**config.mk**
```make
export PLATFORM = asap7
export DESIGN_NAME = wb_stage_pipe
export DESIGN_NICKNAME = d
export VERILOG_FILES = /design/src/rtl/wb_pkg.sv /design/src/rtl/wb_load_align.sv /design/src/rtl/wb_stage_pipe.sv
export SDC_FILE = /design/constraint.sdc
export NUM_CORES = 1
export LEC_CHECK = 0
export ABC_AREA = 1
export ABC_CLOCK_PERIOD_IN_PS = 550
export BUFFER_PORTS_ARGS = -buffer_cell BUFx2_ASAP7_75t_R
export CORE_MARGIN = 0.5
export CORE_UTILIZATION = 35
export CORNER = BC
export CTS_CLUSTER_DIAMETER = 20
export CTS_CLUSTER_SIZE = 12
export DETAILED_ROUTE_END_ITERATION = 6
export GPL_TIMING_DRIVEN = 0
export PLACE_DENSITY_LB_ADDON = 0.05
export SYNTH_ARGS = -nofsm -noshare
export SYNTH_HDL_FRONTEND = slang
export SYNTH_SLANG_ARGS = --single-unit
```
**constraint.sdc**
```tcl
# times in ps, capacitances in fF
create_clock -name clk -period 550 [get_ports clk]
set_input_delay 110 -clock clk [delete_from_list [all_inputs] [get_ports clk]]
set_output_delay 110 -clock clk [all_outputs]
set_load 5 [all_outputs]
```
**src/rtl/wb_pkg.sv**
```systemverilog
// Shared constants for the writeback stage: writeback-source selects,
// load funct3 codes and FSM state encodings.
package wb_pkg;

    localparam logic [1:0] WB_SEL_ALU = 2'b00;
    localparam logic [1:0] WB_SEL_MEM = 2'b01;
    localparam logic [1:0] WB_SEL_PC4 = 2'b10;

    localparam logic [2:0] LD_B  = 3'b000;
    localparam logic [2:0] LD_H  = 3'b001;
    localparam logic [2:0] LD_W  = 3'b010;
    localparam logic [2:0] LD_D  = 3'b011;
    localparam logic [2:0] LD_BU = 3'b100;
    localparam logic [2:0] LD_HU = 3'b101;
    localparam logic [2:0] LD_WU = 3'b110;

    localparam logic [1:0] ST_EMPTY    = 2'd0;
    localparam logic [1:0] ST_WAIT_MEM = 2'd1;
    localparam logic [1:0] ST_WRITE    = 2'd2;

endpackage

```
**src/rtl/wb_load_align.sv**
```systemverilog
// Combinational sub-word load alignment: picks the byte/half/word field
// selected by the address offset and sign- or zero-extends it.
module wb_load_align
    import wb_pkg::*;
#(
    parameter int WORD_SIZE = 32,
    parameter int OFF_W     = $clog2(WORD_SIZE / 8)
) (
    input  logic [2:0]           loadType,
    input  logic [OFF_W-1:0]     offset,
    input  logic [WORD_SIZE-1:0] rawWord,
    output logic [WORD_SIZE-1:0] extWord
);

    logic [OFF_W-1:0] offHalf;
    logic [OFF_W-1:0] offWord;
    logic [7:0]       fieldB;
    logic [15:0]      fieldH;
    logic [31:0]      fieldW;

    // Misaligned accesses are not trapped: drop the low index bits instead.
    assign offHalf = offset & ~OFF_W'(1);
    assign offWord = offset & ~OFF_W'(3);

    assign fieldB = 8'(rawWord >> {offset, 3'b000});
    assign fieldH = 16'(rawWord >> {offHalf, 3'b000});
    assign fieldW = 32'(rawWord >> {offWord, 3'b000});

    always_comb begin
        extWord = rawWord;
        case (loadType)
            LD_B:    extWord = WORD_SIZE'($signed(fieldB));
            LD_H:    extWord = WORD_SIZE'($signed(fieldH));
            LD_W:    extWord = WORD_SIZE'($signed(fieldW));
            LD_BU:   extWord = WORD_SIZE'(fieldB);
            LD_HU:   extWord = WORD_SIZE'(fieldH);
            LD_WU:   extWord = WORD_SIZE'(fieldW);
            LD_D:    extWord = rawWord;
            default: extWord = rawWord;
        endcase
    end

endmodule

```
**src/rtl/wb_stage_pipe.sv**
```systemverilog
// Writeback stage: MEM/WB register, load-data wait, align/extend and
// source select. Optional retire counter enabled by WB_RETIRE_CNT_EN.
//
// state       | meaning
// ST_EMPTY    | no instruction held
// ST_WAIT_MEM | load accepted, waiting for mem_rvalid
// ST_WRITE    | rf_* / fwd_* present a completed instruction
module wb_stage_pipe
    import wb_pkg::*;
#(
    parameter int WORD_SIZE = 32,
    parameter int REG_SIZE  = 5
) (
    input  logic                 clk,
    input  logic                 rst_n,
    input  logic                 in_valid,
    output logic                 in_ready,
    input  logic                 flush,
    input  logic                 in_reg_write,
    input  logic [1:0]           in_wb_sel,
    input  logic [2:0]           in_load_type,
    input  logic [REG_SIZE-1:0]  in_dest_reg,
    input  logic [WORD_SIZE-1:0] in_alu_result,
    input  logic [WORD_SIZE-1:0] in_pc_plus4,
    input  logic                 mem_rvalid,
    input  logic [WORD_SIZE-1:0] mem_rdata,
    output logic                 rf_we,
    output logic [REG_SIZE-1:0]  rf_waddr,
    output logic [WORD_SIZE-1:0] rf_wdata,
    output logic                 fwd_valid,
    output logic [REG_SIZE-1:0]  fwd_reg,
    output logic [WORD_SIZE-1:0] fwd_data
`ifdef WB_RETIRE_CNT_EN
    ,
    output logic [31:0]          retire_count
`endif
);

    localparam int OFF_W = $clog2(WORD_SIZE / 8);

    logic [1:0]           state;
    logic [2:0]           pendType;
    logic [OFF_W-1:0]     pendOffset;
    logic                 pendWrite;
    logic                 accept;
    logic [WORD_SIZE-1:0] loadWord;
    logic [WORD_SIZE-1:0] directData;

    assign in_ready = !flush && (state == ST_EMPTY || state == ST_WRITE);
    assign accept   = in_valid && in_ready;

    always_comb begin
        directData = in_alu_result;
        case (in_wb_sel)
            WB_SEL_ALU: directData = in_alu_result;
            WB_SEL_PC4: directData = in_pc_plus4;
            default:    directData = in_alu_result;
        endcase
    end

    wb_load_align #(
        .WORD_SIZE (WORD_SIZE),
        .OFF_W     (OFF_W)
    ) u_align (
        .loadType (pendType),
        .offset   (pendOffset),
        .rawWord  (mem_rdata),
        .extWord  (loadWord)
    );

    always_ff @(posedge clk or negedge rst_n) begin
        if (!rst_n) begin
            state      <= ST_EMPTY;
            rf_we      <= 1'b0;
            rf_waddr   <= '0;
            rf_wdata   <= '0;
            pendType   <= '0;
            pendOffset <= '0;
            pendWrite  <= 1'b0;
        end else begin
            case (state)
                ST_WAIT_MEM: begin
                    // Flush beats a same-cycle mem_rvalid: the load is simply dropped.
                    if (flush) begin
                        state <= ST_EMPTY;
                        rf_we <= 1'b0;
                    end else if (mem_rvalid) begin
                        state    <= ST_WRITE;
                        rf_we    <= pendWrite && (rf_waddr != '0);
                        rf_wdata <= loadWord;
                    end
                end
                default: begin
                    if (accept) begin
                        rf_waddr   <= in_dest_reg;
                        pendWrite  <= in_reg_write;
                        pendType   <= in_load_type;
                        pendOffset <= in_alu_result[OFF_W-1:0];
                        if (in_wb_sel == WB_SEL_MEM) begin
                            state <= ST_WAIT_MEM;
                            rf_we <= 1'b0;
                        end else begin
                            state    <= ST_WRITE;
                            rf_we    <= in_reg_write && (in_dest_reg != '0);
                            rf_wdata <= directData;
                        end
                    end else begin
                        state <= ST_EMPTY;
                        rf_we <= 1'b0;
                    end
                end
            endcase
        end
    end

    assign fwd_valid = rf_we;
    assign fwd_reg   = rf_waddr;
    assign fwd_data  = rf_wdata;

`ifdef WB_RETIRE_CNT_EN
    always_ff @(posedge clk or negedge rst_n) begin
        if (!rst_n) begin
            retire_count <= '0;
        end else if (state == ST_WRITE) begin
            retire_count <= retire_count + 32'd1;
        end
    end
`endif

endmodule

```
==> flow_summary_export.csv <==
group,metric,value,unit
run_status,status,"completed",
timing,slew_headroom,0.453,
critical_path,critical_path_cell_count,3,
critical_path,cp.required,440,ps
yosys,ys_seq_area_frac,0.269,
yosys,yosys_warnings,1,
die,io-pin-count,189,
detailed_routing,wl_per_cell,1.93,microns
worst_hold_path,hold_depth,3,
critical_path,critPathLaunchType,"primary input",
grt,overflow,0,
pwr,p_leak,43.1,nW
pwr,switching_share,0.493,
flow_run,cap_violations,0,
placed_design,hpwl,1.41,mm
timing,hold_viol_final,0,
clock_network,cts-root-buf,"BUFx4",
critical_path,path_cells,"BUFx2 -> NOR2x2 -> BUFx2",
yosys,syn_inst,554,
detailed_routing,top_layer,"M5",
detailed_routing,wl_m2,660,microns
detailed_routing,postRouteAntennaNets,0,
placed_design,portBuffers,187,
die,start_util,0.354,
detailed_routing,viasPerCell,6.16,
pwr,power,0.576,mW
layout,fillCellCount,1070,
yosys,synth_top_area_frac,0.269,
yosys,netlist_area,64.7,sq um
yosys,async_reset_ff_frac,1.00,
pwr,p_int,0.292,mW
critical_path,slowest_delay,26,ps
clock_network,cts_setup_buffers,0,
critical_path,rr_worst_depth,8,
layout,antenna_cells,0,
pwr,comb_power_share,0.616,
critical_path,cp_max_fo,10,
clock_network,cts_hold_buf,0,
detailed_routing,wl_m4,153,microns
detailed_routing,vias,5504,
worst_hold_path,hold_path.class,"reg -> reg",
die,die_h,14.6,microns
timing,period_share,0.514,
pwr,p_switching,0.284,mW
critical_path,cpMaxStageDelayCell,"BUFx2",
clock_network,cts_sinks,46,
clock_network,cts_buffer_depth,2,
pwr,p_seq_frac,0.257,
yosys,synth_top_cell_by_area,"DFFASRHQNx1",
critical_path,cp.buffers_inverters,2,
critical_path,worst-setup-path-type,"in -> out",
detailed_routing,routed_wl,1.72,mm
grt,grt_pass1_wl,2.65,mm
grt,grt_pass1_vias,5428,
yosys,synth-seq-cells,46,
pwr,clkPwrFrac,0.127,
critical_path,critical_path.top_delay_family,"buffers and inverters",
detailed_routing,drtPass1Iterations,2,
detailed_routing,drtIter0Drc,39,
placed_design,place_congestion,0.565,
die,fp.dieArea,213,sq um
timing,worst_pin_slew,175,ps
timing,rsz0062_at_grt,"false",
timing,post-route-min-period,283,ps
timing,setup_tns,0,ps
layout,fin_nets,905,
grt,grt_util_all_layers,0.100,
timing,skew,3.02,ps
grt,grt_max_degree,47,
timing,fmax,3540,MHz
yosys,yosysMostFrequentCell,"NAND2x1",
yosys,yosys_most_used_dff,"DFFASRHQNx1",
clock_network,htree_levels,2,
clock_network,cts_resized,0,
timing,setup_viol,0,
clock_network,numCtsBuffers,5,
clock_network,clkLatencyLatePin,45,ps
pwr,power_density,6860,nW/um^2
detailed_routing,drc,0,
yosys,yosys-top-cells-area,"DFFASRHQNx1 27%, AOI21x1 12%, OAI21x1 12%",
yosys,yosysUniqueCellTypes,26,
critical_path,cp.arrival,173,ps
die,rows,50,
yosys,synth_commonest_cells,"87 x NAND2x1, 76 x INVx1, 70 x BUFx2",
detailed_routing,m3WireLength,822,microns
pwr,ir_drop,1.46,mV
layout,largest_reg_flops,32,
timing,drv_slew,0,
die,core,183,sq um
clock_network,cts_tree,"built",
yosys,avgSynthCellArea,0.117,sq um
clock_network,path_clk_slew,21,ps
critical_path,crit_top_cell,"BUFx2",
layout,drive_gt1_frac,0.374,
die,die_w,14.6,microns
critical_path,cp-end-kind,"output port",
layout,syn_to_final_growth,29.8,%
==> routing by layer <==
metal | track usage | up-vias
M1 | - | 2170
M2 | 0.218 | 2890
M3 | 0.204 | 337
M5 | 0.0307 | 0
M4 | 0.0352 | 107
M7 | 0 | -
M6 | 0 | 0
==> cell families (layout without fill, tap and decap cells) <==
family	after synthesis	after routing	synth area share
and+or+nand+nor	179	179	0.289
AOI/OAI and AO/OA	178	178	0.306
DFF	46	46	0.269
buffers and inverters	150	345	0.136
other	1	46	0.000676
==> tightest hold or removal path, cell delays in order (launching register included) <==
cell and delay [ps]:
DFFASRHQNx1 40, INVx1 9, AOI21x1 7, AOI21x1 6
==> path summary, 6_finish.rpt <==
path	slack, ps	startpoint	endpoint
setup reg to reg	322	state[0]	fwd_data[19]
max in group asynchronous	419	rst_n	fwd_data[21]
hold / removal	48	fwd_data[2]	fwd_data[2]
setup / recovery	267	flush	in_ready
min in group asynchronous	87	rst_n	fwd_reg[0]
hold reg to reg	48	fwd_data[2]	fwd_data[2]
==> power groups by stage <==
stage | clock (mW) | sequential [mW] | combinational, mW
2_1_floorplan | 0 | 0.151 | 0.264
3_3_place_gp | 0 | 0.152 | 0.355
3_5_place_dp | 0 | 0.152 | 0.357
4_1_cts | 0.0743 | 0.148 | 0.357
5_1_grt | 0.0783 | 0.150 | 0.370
6_report | 0.0731 | 0.148 | 0.355
==> per-stage QoR <==
stage / setup slack, ps / utilization / hold slack [ps] / cells / instance area (sq um)
4_1_cts: 268 / 0.459 / 48.0 / 894 / 84.0
3_5_place_dp: 262 / 0.455 / 47.9 / 886 / 83.3
5_1_grt: 266 / 0.459 / 50.4 / 894 / 84.0
2_1_floorplan: 300 / - / 48.4 / 599 / 66.7
6_report: 267 / 0.459 / 47.5 / 894 / 84.0
3_3_place_gp: 263 / 0.455 / 48.0 / 886 / 83.3
==> area by class of cell <==
class,count,area [sq um],share of cell area
multi-input cells,357,38.5,0.458
flip-flops and latches,46,17.4,0.208
repair buffers,187,13.6,0.162
plain buffers,72,5.31,0.0632
inverters,78,3.47,0.0413
well taps,100,2.92,0.0347
tie cells,46,2.01,0.0240
clock buffers,5,0.510,0.00607
clock inverters,3,0.248,0.00295
==> placed cells by master, fill, tap and decap left out, types with 2 or more instances in the layout <==
cell         netlist  final
BUFx2             70    257
INVx1             76     76
AOI21x1           68     68
TIEHIx1            1     46
NOR2x1            28     28
AO21x1            30     30
NAND2x1           87     87
DFFASRHQNx1       46     46
NAND2x2            2      2
NOR3x1            18     18
OA21x2            11     11
AND2x2            12     12
AND3x1             8      8
OAI21x1           68     68
INVx4              1      3
NAND3x1           18     18
BUFx4              0      5
Power figures use the tool's default switching activity.
